==> config.mk <==
export PLATFORM = asap7
export DESIGN_NAME = alu_ctrl_seq
export DESIGN_NICKNAME = d
export VERILOG_FILES = /design/src/rtl/alu_ctrl_seq.sv
export SDC_FILE = /design/constraint.sdc
export NUM_CORES = 1
export LEC_CHECK = 0
export BUFFER_PORTS_ARGS = -buffer_cell BUFx2_ASAP7_75t_R
export CORE_UTILIZATION = 46
export CORNER = TC
export DETAILED_ROUTE_END_ITERATION = 12
export PLACE_DENSITY = 0.68
export SYNTH_ARGS = -nofsm -noshare
export SYNTH_HDL_FRONTEND = slang
export SYNTH_SLANG_ARGS = --single-unit
==> constraint.sdc <==
# times in ps, capacitances in fF
create_clock -name clk -period 700 [get_ports clk]
set_input_delay 105 -clock clk [delete_from_list [all_inputs] [get_ports clk]]
set_output_delay 105 -clock clk [all_outputs]
set_load 2 [all_outputs]
==> src/rtl/alu_ctrl_seq.sv <==
// -----------------------------------------------------------------------------
// alu_ctrl_seq
//   Registered, handshaked ALU control decoder. Accepts one decoded field set
//   (opcode/func7/func3) per transaction, produces a registered alu_control
//   code and an illegal flag, and holds the ALU busy for MUL_CYCLES cycles
//   when the operation is MULS.
//
// Parameters
//   CTRL_W      width of alu_control (>= 4), code is zero-extended
//   MUL_CYCLES  cycles MULS occupies the ALU (1..15)
//   CNT_W       width of the internal cycle counter (must hold MUL_CYCLES)
//
// Ports
//   clk, rst_n              clock (rising edge), async active-low reset
//   in_valid / in_ready     input handshake for alu_opcode, func7, func3
//   alu_start               one-cycle pulse in the cycle after accept
//   alu_busy                ALU occupied by the current operation
//   out_valid / out_ready   output handshake for alu_control / illegal
//   alu_control, illegal    registered result of the accepted operation
//
// Optional feature
//   ALU_CTRL_STRICT_EN  when defined, illegal encodings skip the EXEC phase
//                       (no alu_start, no alu_busy) and go straight to DONE.
// -----------------------------------------------------------------------------
module alu_ctrl_seq #(
  parameter int CTRL_W     = 4,
  parameter int MUL_CYCLES = 3,
  parameter int CNT_W      = 4
) (
  input  logic              clk,
  input  logic              rst_n,
  input  logic              in_valid,
  output logic              in_ready,
  input  logic [1:0]        alu_opcode,
  input  logic              func7,
  input  logic [2:0]        func3,
  output logic              alu_start,
  output logic              alu_busy,
  output logic              out_valid,
  input  logic              out_ready,
  output logic [CTRL_W-1:0] alu_control,
  output logic              illegal
);

  typedef enum logic [1:0] {
    S_IDLE = 2'd0,
    S_EXEC = 2'd1,
    S_DONE = 2'd2
  } state_e;

`ifdef ALU_CTRL_STRICT_EN
  localparam bit STRICT = 1'b1;
`else
  localparam bit STRICT = 1'b0;
`endif

  // Counter preload for MULS: EXEC lasts MUL_CYCLES-1 extra cycles.
  localparam logic [CNT_W-1:0] MUL_LOAD = CNT_W'(MUL_CYCLES - 1);

  // Decode table: returns {illegal, code[3:0]}.
  function automatic logic [4:0] decode_f(input logic [1:0] op,
                                          input logic       f7,
                                          input logic [2:0] f3);
    logic [4:0] r;
    r = 5'b1_0000;
    case (op)
      2'b00: r = 5'b0_0000;
      2'b01: r = 5'b0_0001;
      2'b10: begin
        case ({f7, f3})
          4'b0000: r = 5'b0_0000;  // ADCS
          4'b1000: r = 5'b0_0001;  // ADD
          4'b0001: r = 5'b0_0010;  // SBCS
          4'b1001: r = 5'b0_0011;  // SUBS
          4'b1010: r = 5'b0_0100;  // RSBS
          4'b1011: r = 5'b0_0101;  // MULS
          4'b0111: r = 5'b0_0110;  // ANDS
          4'b0110: r = 5'b0_0111;  // ORRS
          4'b1111: r = 5'b0_1000;  // CMP
          default: r = 5'b1_0000;  // undefined R-type
        endcase
      end
      default: r = 5'b1_0000;      // reserved opcode
    endcase
    return r;
  endfunction

  state_e             state_q, state_d;
  logic [CNT_W-1:0]   cnt_q, cnt_d;
  logic [CTRL_W-1:0]  ctrl_q, ctrl_d;
  logic               illegal_q, illegal_d;
  logic               start_q, start_d;
  logic               busy_q, busy_d;
  logic               valid_q, valid_d;

  logic [4:0]         dec_s;
  logic               is_muls_s;
  logic               in_ready_s;
  logic               accept_s;

  assign dec_s     = decode_f(alu_opcode, func7, func3);
  assign is_muls_s = (alu_opcode == 2'b10) && ({func7, func3} == 4'b1011);

  // A finishing result frees the block in the same cycle it is consumed,
  // which is what makes back-to-back issue possible.
  assign in_ready_s = (state_q == S_IDLE) || ((state_q == S_DONE) && out_ready);
  assign accept_s   = in_valid && in_ready_s;

  // Next-state and next-output logic.
  always_comb begin
    state_d   = state_q;
    cnt_d     = cnt_q;
    ctrl_d    = ctrl_q;
    illegal_d = illegal_q;
    start_d   = 1'b0;
    busy_d    = busy_q;
    valid_d   = valid_q;

    if (accept_s) begin
      ctrl_d    = CTRL_W'(dec_s[3:0]);
      illegal_d = dec_s[4];
      if (STRICT && dec_s[4]) begin
        // Illegal op is reported directly without touching the ALU.
        state_d = S_DONE;
        cnt_d   = {CNT_W{1'b0}};
        start_d = 1'b0;
        busy_d  = 1'b0;
        valid_d = 1'b1;
      end else begin
        state_d = S_EXEC;
        cnt_d   = is_muls_s ? MUL_LOAD : {CNT_W{1'b0}};
        start_d = 1'b1;
        busy_d  = 1'b1;
        valid_d = 1'b0;
      end
    end else begin
      case (state_q)
        S_IDLE: begin
          state_d = S_IDLE;
        end
        S_EXEC: begin
          if (cnt_q == {CNT_W{1'b0}}) begin
            state_d = S_DONE;
            valid_d = 1'b1;
          end else begin
            cnt_d = cnt_q - CNT_W'(1'b1);
          end
        end
        S_DONE: begin
          if (out_ready) begin
            state_d = S_IDLE;
            valid_d = 1'b0;
            busy_d  = 1'b0;
          end else begin
            state_d = S_DONE;
          end
        end
        default: begin
          state_d = S_IDLE;
          cnt_d   = {CNT_W{1'b0}};
          busy_d  = 1'b0;
          valid_d = 1'b0;
        end
      endcase
    end
  end

  // State and output registers with asynchronous reset.
  always_ff @(posedge clk or negedge rst_n) begin
    if (!rst_n) begin
      state_q   <= S_IDLE;
      cnt_q     <= {CNT_W{1'b0}};
      ctrl_q    <= {CTRL_W{1'b0}};
      illegal_q <= 1'b0;
      start_q   <= 1'b0;
      busy_q    <= 1'b0;
      valid_q   <= 1'b0;
    end else begin
      state_q   <= state_d;
      cnt_q     <= cnt_d;
      ctrl_q    <= ctrl_d;
      illegal_q <= illegal_d;
      start_q   <= start_d;
      busy_q    <= busy_d;
      valid_q   <= valid_d;
    end
  end

  assign in_ready    = in_ready_s;
  assign alu_start   = start_q;
  assign alu_busy    = busy_q;
  assign out_valid   = valid_q;
  assign alu_control = ctrl_q;
  assign illegal     = illegal_q;

endmodule
==> results of run 1 <==
==> power by group through the flow <==
stage / sequential [W] / clock (W) / combinational, W
6_report: 0.0000404 / 0.0000114 / 0.0000609
5_1_grt: 0.0000411 / 0.0000123 / 0.0000644
4_1_cts: 0.0000404 / 0.0000117 / 0.0000614
3_5_place_dp: 0.0000410 / 0 / 0.0000611
3_3_place_gp: 0.0000409 / 0 / 0.0000611
2_1_floorplan: 0.0000403 / 0 / 0.0000508
==> sequential cells by signal, summed over array words and instances, names as in the netlist <==
register     flops
cnt_q            4
state_q          2
alu_start        1
alu_control      4
out_valid        1
alu_busy         1
illegal          1
==> layout by cell type, fill, tap and decap left out <==
cell type and count:
AOI211x1 1, AND5x1 2, AO22x1 1, OA21x2 5
OR2x2 2, INVx2 1, XOR2x2 1, AO221x1 1
DFFASRHQNx1 14, AO32x1 2, TIEHIx1 14, BUFx2 21
AND2x2 2, INVx8 1, NOR2x1 4, INVx1 16
NAND2x1 3, OAI21x1 2, AND3x1 6, NOR2x2 1
OA31x2 1, OAI22x1 1, OA211x2 2, AND4x1 2
AO21x2 2, AO21x1 5, AOI21x1 1, XNOR2x2 1
OR3x1 2
==> critical path: stages (launching register included) <==
cell	delay, ps
DFFASRHQNx1	77
INVx2	27
NOR2x1	16
BUFx2	23
==> stage by stage <==
stage                     hold slack (ps)  setup slack, ps   power, W
after floorplan                      56.7              441  0.0000911
after CTS                            58.8              410   0.000113
after detailed placement             59.8              393   0.000102
final                                58.9              410   0.000113
after global placement               59.3              396   0.000102
after global routing                 60.1              402   0.000118
==> area by class of cell <==
| class | instances | area [um2] | area share [%] |
|---|---|---|---|
| Timing Repair Buffer | 18 | 1.31 | 8.89 |
| Multi-Input combinational cell | 50 | 5.35 | 36.3 |
| Sequential cell | 14 | 5.31 | 36.0 |
| Clock buffer | 3 | 0.219 | 1.48 |
| Tie cell | 14 | 0.612 | 4.15 |
| Inverter | 18 | 0.904 | 6.13 |
| Tap cell | 36 | 1.05 | 7.11 |
==> worst max-delay path by stage <==
stage / endpoint / slack [ps] / cells after the start
2_1_floorplan: alu_control[1]$_DFFE_PN0P_ / 441 / 7
3_3_place_gp: alu_control[1]$_DFFE_PN0P_ / 396 / 7
3_5_place_dp: alu_control[1]$_DFFE_PN0P_ / 393 / 7
4_1_cts: in_ready / 410 / 3
5_1_grt: in_ready / 402 / 3
6_report: in_ready / 410 / 3
==> per-layer routing <==
layer | global-route usage (%) | part of all wire (%) | vias to the layer above
M1 | - | - | 338
M2 | 12.6 | 43 | 442
M3 | 8.55 | 43 | 43
M4 | 1.92 | 8.9 | 7
M5 | 2.39 | 3.7 | 0
M6 | 0 | 0 | 0
M7 | 0 | 0 | -
==> cells by family after synthesis <==
logic type	after synthesis	share of synthesized area, %
AOI/OAI and AO/OA	24	23.7
xor gates and xnor gates	2	2.73
buffers and inverters	19	8.93
DFF	14	45.2
other	1	0.372
and+or+nand+nor	24	19.1
==> out/results.tsv, run 1 <==
metric	value	unit
WP data required	595	ps
wl on M2	83	um
max-capacitance violation count	0	
Reg power frac	35.8	%
latest clock arrival within the worst-skew pair	41	ps
final setup fails	0	
clock sinks	14	
outcome	complete, no violations	
post-route cell area	14.8	um2
sequential share of the synthesized area	45.2	%
hold endpoint	cnt_q[2]$_DFFE_PN0P_	
share of cells above drive strength 1	34.2	%
nets@finish	129	
H-tree levels	1	
DR DRC count	0	
Final Skew	3.07	ps
asr flop ratio synth	100	%
area delta synth->final	25.6	%
count of warnings emitted by yosys	1	
top cell type by total area after synthesis	DFFASRHQNx1	
ANT cells	0	
Setup crit start kind	flip-flop	
leak pwr	9.06	nW
Worst EP arrival	185	ps
Clock transition at path regs	24	ps
r2r endpoint	alu_control[1]$_DFFE_PN0P_	
Die Ht	7.05	um
TritonCTS clock tree	done	
setup tns final	0	ps
fillcell total	144	
Routed wire per std cell	1.25	um
Rel. slew slack	71.8	%
drt initial violations	31	
Ports	19	
RSZ-0062 raised after global routing	false	
switching power	0.0000456	W
post-DP HPWL	151	um
Die Area	49.8	um2
CTS root buf	BUFx2	
hold buffer count at CTS	0	
R2R setup slack	430	ps
Post-synth top flop	DFFASRHQNx1	
critical path class	flip-flop to primary output	
internal power	0.0000671	W
most common cell in the synthesized netlist	INVx1	
clk buf depth	2	
mapped cell area	11.8	um2
minimum clock period	290	ps
number of iterations in the first detailed-routing pass	2	
share of the synthesized area in the top cell type	45.2	%
Peak VDD IR	2650	uV
M4 routed WL	17	um
all-layer global routing usage	5.10	%
FMAX	3450	MHz
PostCTS Resize Cnt	0	
Syn Area/Cell	0.140	um2
die extent in x	7.05	um
total CTS buffers	3	
logic gate share of total power	54.0	%
WL M3	82	um
critical path launch point	state_q[0]$_DFFE_PN0P_	
GR Overflow Total	0	
Synth top cells by count	INVx1, DFFASRHQNx1, AND3x1	
vias in the first global route	795	
placed insts	150	
Initial Utilization	48.1	%
period utilization	41.4	%
fin. max-slew vios	0	
CP max FO	6	
post-synthesis cell count	84	
clock share of power	10.1	%
row count	18	
Layout Cells excl Fill	153	
Unique masters post-synth	29	
total number of vias	830	
Final Core Density	60.5	%
R2R depth	6	
Crit. End Element	primary output	
Routed Antenna Nets	0	
Power Dens Cells	7640	nW/um2
pin count of the biggest net entering global routing	15	
Worst Min Path Start	cnt_q[2]$_DFFE_PN0P_	
Synth Register Bits	14	
Placed Area	14.5	um2
Final GP Congestion	0.482	
Core Area	24.4	um2
hold path cells	1	
Total Wirelength	191	um
R2R Path Start	state_q[1]$_DFFE_PN0P_	
final hold vios	0	
global-route wire length before repair	334	um
Post CTS Setup Buffer Count	0	
worst hold path type	flip-flop to flip-flop	
most area-consuming cells after synthesis	DFFASRHQNx1, INVx1, AND3x1, OA21x2, AO21x1	
Sw Ratio	40.4	%
Slew @ Worst Pin	90.1	ps
vias per inst	5.42	
Buffers on Ports	18	
Note: power is estimated with default switching activity, not from simulation.
==> inputs of run 2 (changes only) <==
ABC_AREA = 1   (was default)
PLACE_DENSITY = 0.7   (was 0.68)
clock period = 243 ps   (was 700 ps; I/O delays follow)
==> run 2 against run 1 <==
Against the previous run: largest power group unchanged; sequential cell count is the same; clock power grew to 4.3 times the previous value; combinational power grew to 3.2 times the previous value; cell area grew 13%; global-route usage grew 0.22 points; clock-buffer cell count grew 1; clock skew grew 0.85 ps; non-clock buffer count grew 3; cell count grew 18%; synthesized cell count grew 25%; critical path type unchanged; routed wire length grew 5.2%.
==> out/results.tsv, run 2 <==
metric	value	unit	change
clock sinks	14		unchanged
mapped cell area	13.1	um2	was 11.8 um2
Synth top cells by count	INVx1, NAND2x1, DFFASRHQNx1		was INVx1, DFFASRHQNx1, AND3x1
GR Overflow Total	0		unchanged
Final GP Congestion	0.502		was 0.482
post-DP HPWL	171	um	was 151 um
outcome	complete, no violations		unchanged
max-capacitance violation count	0		unchanged
Routed Antenna Nets	0		unchanged
Initial Utilization	48.2	%	was 48.1%
all-layer global routing usage	5.33	%	was 5.10%
Routed wire per std cell	1.11	um	was 1.25 um
sequential share of the synthesized area	40.5	%	was 45.2%
Synth Register Bits	14		unchanged
r2r endpoint	cnt_q[0]$_DFFE_PN0P_		was alu_control[1]$_DFFE_PN0P_
Layout Cells excl Fill	181		was 153
Post-synth top flop	DFFASRHQNx1		unchanged
Die Ht	7.34	um	was 7.05 um
Clock transition at path regs	27	ps	was 24 ps
count of warnings emitted by yosys	1		unchanged
fin. max-slew vios	0		unchanged
most common cell in the synthesized netlist	INVx1		unchanged
CP max FO	4		was 6
CTS root buf	BUFx2		unchanged
H-tree levels	1		unchanged
drt initial violations	4		was 31
DR DRC count	0		unchanged
wl on M2	78	um	was 83 um
minimum clock period	231	ps	
vias in the first global route	885		was 795
critical path launch point	state_q[1]$_DFFE_PN0P_		was state_q[0]$_DFFE_PN0P_
RSZ-0062 raised after global routing	false		unchanged
share of the synthesized area in the top cell type	40.5	%	was 45.2%
latest clock arrival within the worst-skew pair	43	ps	was 41 ps
period utilization	94.9	%	
Setup crit start kind	flip-flop		unchanged
post-synthesis cell count	105		was 84
WL M3	94	um	was 82 um
Hold WS	8.97	ps	was 58.9 ps
Power Dens Cells	21000	nW/um2	was 7640 nW/um2
M4 routed WL	17	um	unchanged
Core Area	27.1	um2	was 24.4 um2
number of iterations in the first detailed-routing pass	2		unchanged
total CTS buffers	3		unchanged
Rel. slew slack	80.3	%	was 71.8%
final setup fails	0		unchanged
most frequent cells in the layout	INVx1, BUFx2, NAND2x1		was BUFx2, INVx1, DFFASRHQNx1, TIEHIx1, AND3x1
vias per inst	5.03		was 5.42
asr flop ratio synth	100	%	unchanged
pin count of the biggest net entering global routing	15		unchanged
leak pwr	10.4	nW	was 9.06 nW
Peak VDD IR	9120	uV	was 2650 uV
ANT cells	0		unchanged
area delta synth->final	27.7	%	was 25.6%
Total Wirelength	201	um	was 191 um
Post CTS Setup Buffer Count	0		unchanged
Ports	19		unchanged
R2R depth	5		was 6
global-route wire length before repair	356	um	was 334 um
FMAX	4340	MHz	
R2R setup slack	23	ps	was 430 ps
R2R Path Start	state_q[1]$_DFFE_PN0P_		unchanged
share of cells above drive strength 1	25.2	%	was 34.2%
Worst EP arrival	194	ps	was 185 ps
most common cell after layout, fill and taps aside	INVx1		was BUFx2
Die Area	53.8	um2	was 49.8 um2
max layer used	M5		unchanged
final hold vios	0		unchanged
fillcell total	166		was 144
Final Core Density	61.6	%	was 60.5%
Final Skew	3.91	ps	was 3.07 ps
critical path class	flip-flop to primary output		unchanged
Slew @ Worst Pin	63.0	ps	was 90.1 ps
TritonCTS clock tree	done		unchanged
Buffers on Ports	18		unchanged
top cell type by total area after synthesis	DFFASRHQNx1		unchanged
placed insts	176		was 150
worst hold path type	input pin to asynchronous set/reset pin		was flip-flop to flip-flop
setup tns final	0	ps	unchanged
Unique masters post-synth	19		was 29
most area-consuming cells after synthesis	DFFASRHQNx1, OAI21x1, NAND2x1, INVx1, AOI21x1		was DFFASRHQNx1, INVx1, AND3x1, OA21x2, AO21x1
Crit. End Element	primary output		unchanged
clk buf depth	2		unchanged
Syn Area/Cell	0.125	um2	was 0.140 um2
Total Power	0.000351	W	was 0.000113 W
die extent in x	7.34	um	was 7.05 um
total number of vias	911		was 830
WP data required	207	ps	was 595 ps
nets@finish	154		was 129
row count	19		was 18
## run 2: logic make-up (layout without fill, tap and decap cells)
logic type / count (synthesis) / count (layout) / share of synthesized area, %
buffers and inverters: 27 / 52 / 10.2
AO/OA/AOI/OAI: 30 / 30 / 24.6
flip-flops: 14 / 14 / 40.5
AND/OR/NAND/NOR: 33 / 33 / 24.3
other: 1 / 14 / 0.334
## run 2: cell type report
| class | instances | area [um2] | share of cell area (%) |
|---|---|---|---|
| clock buffers | 4 | 0.394 | 2.35 |
| inverters | 27 | 1.34 | 8.02 |
| multi-input cells | 63 | 6.40 | 38.3 |
| flip-flops and latches | 14 | 5.31 | 31.7 |
| well taps | 38 | 1.11 | 6.63 |
| tie cells | 14 | 0.612 | 3.66 |
| repair buffers | 21 | 1.56 | 9.33 |
## run 2: critical path, stage by stage, from the launching register on
cell and delay (ps):
DFFASRHQNx1 80, INVx2 12, AO21x2 30, INVx1 10
BUFx2 21
## run 2: repair_timing
action	4_1_cts	5_1_grt
setup endpoints to repair	0	0
gates resized for setup	0	0
hold buffers	1	0
endpoints found under the hold margin	14	0
## run 2: worst max-delay path by stage
stage	to	slack [ps]	cells past startpoint
floorplan	cnt_q[0]$_DFFE_PN0P_	29	4
global placement	cnt_q[2]$_DFFE_PN0P_	27	5
detailed placement	cnt_q[1]$_DFFE_PN0P_	21	5
CTS	in_ready	11	4
global route	in_ready	3	4
finish	in_ready	12	4
## run 2: power by group
group	switching, W	internal, W	leakage [nW]
Sequential	0.0000179	0.0000924	2.25
Clock	0.0000222	0.0000264	0.443
Combinational	0.000117	0.0000758	7.73
## run 2: metal layers
layer	vias up	track usage (%)
M1	384	-
M6	0	0
M2	479	11.4
M7	-	0
M5	0	2.63
M4	9	2.01
M3	39	10.2
## run 2: metrics by stage
stage,instance area [um2],setup WS [ps]
after floorplan,13.7,28.5
after global placement,16.3,26.9
after detailed placement,16.3,20.5
after CTS,16.7,10.6
after global routing,16.7,3.11
final,16.7,12.4
==> inputs of run 3 (changes only) <==
PLACE_DENSITY = 0.72   (was 0.7)
SETUP_SLACK_MARGIN = 40.0   (was default)
TNS_END_PERCENT = 20   (was default)
==> run 3 against run 2 <==
Against the previous run: clock skew down 0.50 ps; sequential share of layout area is 1.9 points lower; clock-buffer cell count is the same; critical path type is now flip-flop to flip-flop.
==> out/results.tsv, run 3 (synthesis gave the netlist of run 2 again) <==
metric	value	unit	change
max-capacitance violation count	0		unchanged
crit-path most repeated cell	NOR2x2		
internal power	0.000224	W	was 0.000195 W
period utilization	88.0	%	was 94.9%
H-tree levels	1		unchanged
clock sinks	14		unchanged
critical path class	flip-flop to flip-flop		was flip-flop to primary output
CTS root buf	BUFx2		unchanged
Final Skew	3.41	ps	was 3.91 ps
Sw Ratio	42.7	%	was 44.6%
Placed Area	16.3	um2	about the same
Routed wire per std cell	1.15	um	was 1.11 um
Peak VDD IR	10800	uV	was 9120 uV
Routed Antenna Nets	0		unchanged
drt initial violations	19		was 4
pin count of the biggest net entering global routing	15		unchanged
clk buf depth	2		unchanged
WP data required	268	ps	was 207 ps
final setup fails	0		unchanged
logic gate share of total power	59.9	%	was 54.8%
GR Overflow Total	0		unchanged
share of cells above drive strength 1	32.5	%	was 25.2%
Hold WS	7.78	ps	was 8.97 ps
Reg power frac	27.6	%	was 31.4%
Initial Utilization	48.2	%	unchanged
Worst path max stage delay	72	ps	was 80 ps
Die Area	53.8	um2	unchanged
M4 routed WL	16	um	was 17 um
DR DRC count	0		unchanged
WL M3	109	um	was 94 um
area delta synth->final	36.1	%	was 27.7%
final hold vios	0		unchanged
Core Area	27.1	um2	unchanged
all-layer global routing usage	5.57	%	was 5.33%
TritonCTS clock tree	done		unchanged
clock share of power	12.5	%	was 13.8%
Total Wirelength	218	um	was 201 um
most frequent cells in the layout	INVx1, BUFx2, NAND2x1, DFFASRHQNx1, TIEHIx1		was INVx1, BUFx2, NAND2x1
wl on M2	82	um	was 78 um
nets@finish	162		was 154
outcome	complete, no violations		unchanged
post-route cell area	17.8	um2	was 16.7 um2
CP top delay family	flip-flops		unchanged
Crit. End Element	flip-flop		was primary output
ANT cells	0		unchanged
vias per inst	5.05		was 5.03
Worst EP arrival	239	ps	was 194 ps
Ports	19		unchanged
total number of vias	954		was 911
total CTS buffers	3		unchanged
fin. max-slew vios	0		unchanged
Rel. slew slack	80.2	%	was 80.3%
Die Ht	7.34	um	unchanged
Setup crit start kind	flip-flop		unchanged
Final GP Congestion	0.486		was 0.502
minimum clock period	214	ps	was 231 ps
leak pwr	12.0	nW	was 10.4 nW
FMAX	4670	MHz	was 4340 MHz
slowest stage cell, crit path	DFFASRHQNx1		unchanged
post-DP HPWL	171	um	about the same
Slew @ Worst Pin	63.4	ps	was 63.0 ps
most common cell after layout, fill and taps aside	INVx1		unchanged
vias in the first global route	923		was 885
row count	19		unchanged
setup tns final	0	ps	unchanged
switching power	0.000167	W	was 0.000157 W
worst path cell trace	INVx2 -> AO21x2 -> BUFx3 -> NOR2x2 -> INVx8 -> NOR2x2 -> AOI21x1		was INVx2 -> AO21x2 -> INVx1 -> BUFx2
Clock transition at path regs	27	ps	about the same
Buffers on Ports	18		unchanged
crit path buf inv count	3		unchanged
latest clock arrival within the worst-skew pair	43	ps	about the same
Power Dens Cells	22000	nW/um2	was 21,000 nW/um2
RSZ-0062 raised after global routing	true		was false
worst hold path type	input pin to asynchronous set/reset pin		unchanged
number of iterations in the first detailed-routing pass	2		unchanged
global-route wire length before repair	375	um	was 356 um
CP max FO	8		was 4
die extent in x	7.34	um	unchanged
run 3: cell types whose count changed in the layout (fill, tap and decap cells not counted), sizes merged:
cell	delta
BUF	+8
run 3: per-stage QoR:
stage | utilization (%) | cells | total power, W | setup WS (ps)
4_1_cts | 63.0 | 183 | 0.000370 | 27.1
3_3_place_gp | 60.0 | 175 | 0.000305 | 27.8
3_5_place_dp | 60.0 | 175 | 0.000307 | 24.3
5_1_grt | 65.6 | 189 | 0.000407 | 22.8
6_report | 65.6 | 189 | 0.000391 | 29.0
2_1_floorplan | - | 118 | 0.000264 | 36.1
run 3: power groups by stage:
stage | Combinational (W) | Sequential, W | Clock (W)
4_1_cts | 0.000211 | 0.000109 | 0.0000498
3_5_place_dp | 0.000194 | 0.000114 | 0
3_3_place_gp | 0.000192 | 0.000113 | 0
5_1_grt | 0.000246 | 0.000110 | 0.0000509
2_1_floorplan | 0.000153 | 0.000111 | 0
6_report | 0.000234 | 0.000108 | 0.0000489
run 3: final cells by class:
class / count / area (um2)
clock buffer: 4 / 0.394
fill: 165 / 9.33
inverter: 27 / 1.36
multi-input combinational: 63 / 6.59
sequential: 14 / 5.31
tap: 38 / 1.11
tie: 14 / 0.612
timing repair buffer: 29 / 2.45
run 3: worst paths after layout:
kind	start	to	slack [ps]	cells after the start
worst min-delay path	rst_n	alu_start$_DFF_PN0_	8	2
worst max register to register	state_q[1]$_DFFE_PN0P_	alu_control[0]$_DFFE_PN0P_	29	7
max in group asynchronous	rst_n	cnt_q[2]$_DFFE_PN0P_	214	2
worst max-delay path	state_q[1]$_DFFE_PN0P_	alu_control[0]$_DFFE_PN0P_	29	7
worst min register to register	alu_busy$_DFFE_PN0P_	alu_busy$_DFFE_PN0P_	56	1
min in group clk	alu_opcode[0]	illegal$_DFFE_PN0P_	11	3
run 3: routing by layer:
layer	share of wire [%]	vias to the layer above	track usage (%)
M1	-	400	-
M2	38	506	12.0
M3	50	37	11.0
M4	7.3	11	1.85
M5	4.1	0	2.55
M6	0	0	0
M7	0	-	0
run 3: timing repair:
| item | CTS | global route |
|---|---|---|
| hold buffers | 1 | 0 |
| setup endpoints to repair | 13 | 14 |
| setup buffers | 3 | 6 |
| cloned | 0 | 0 |
| endpoints found under the hold margin | 14 | 0 |
| pin swaps | 1 | 3 |
| gates resized for setup | 1 | 2 |
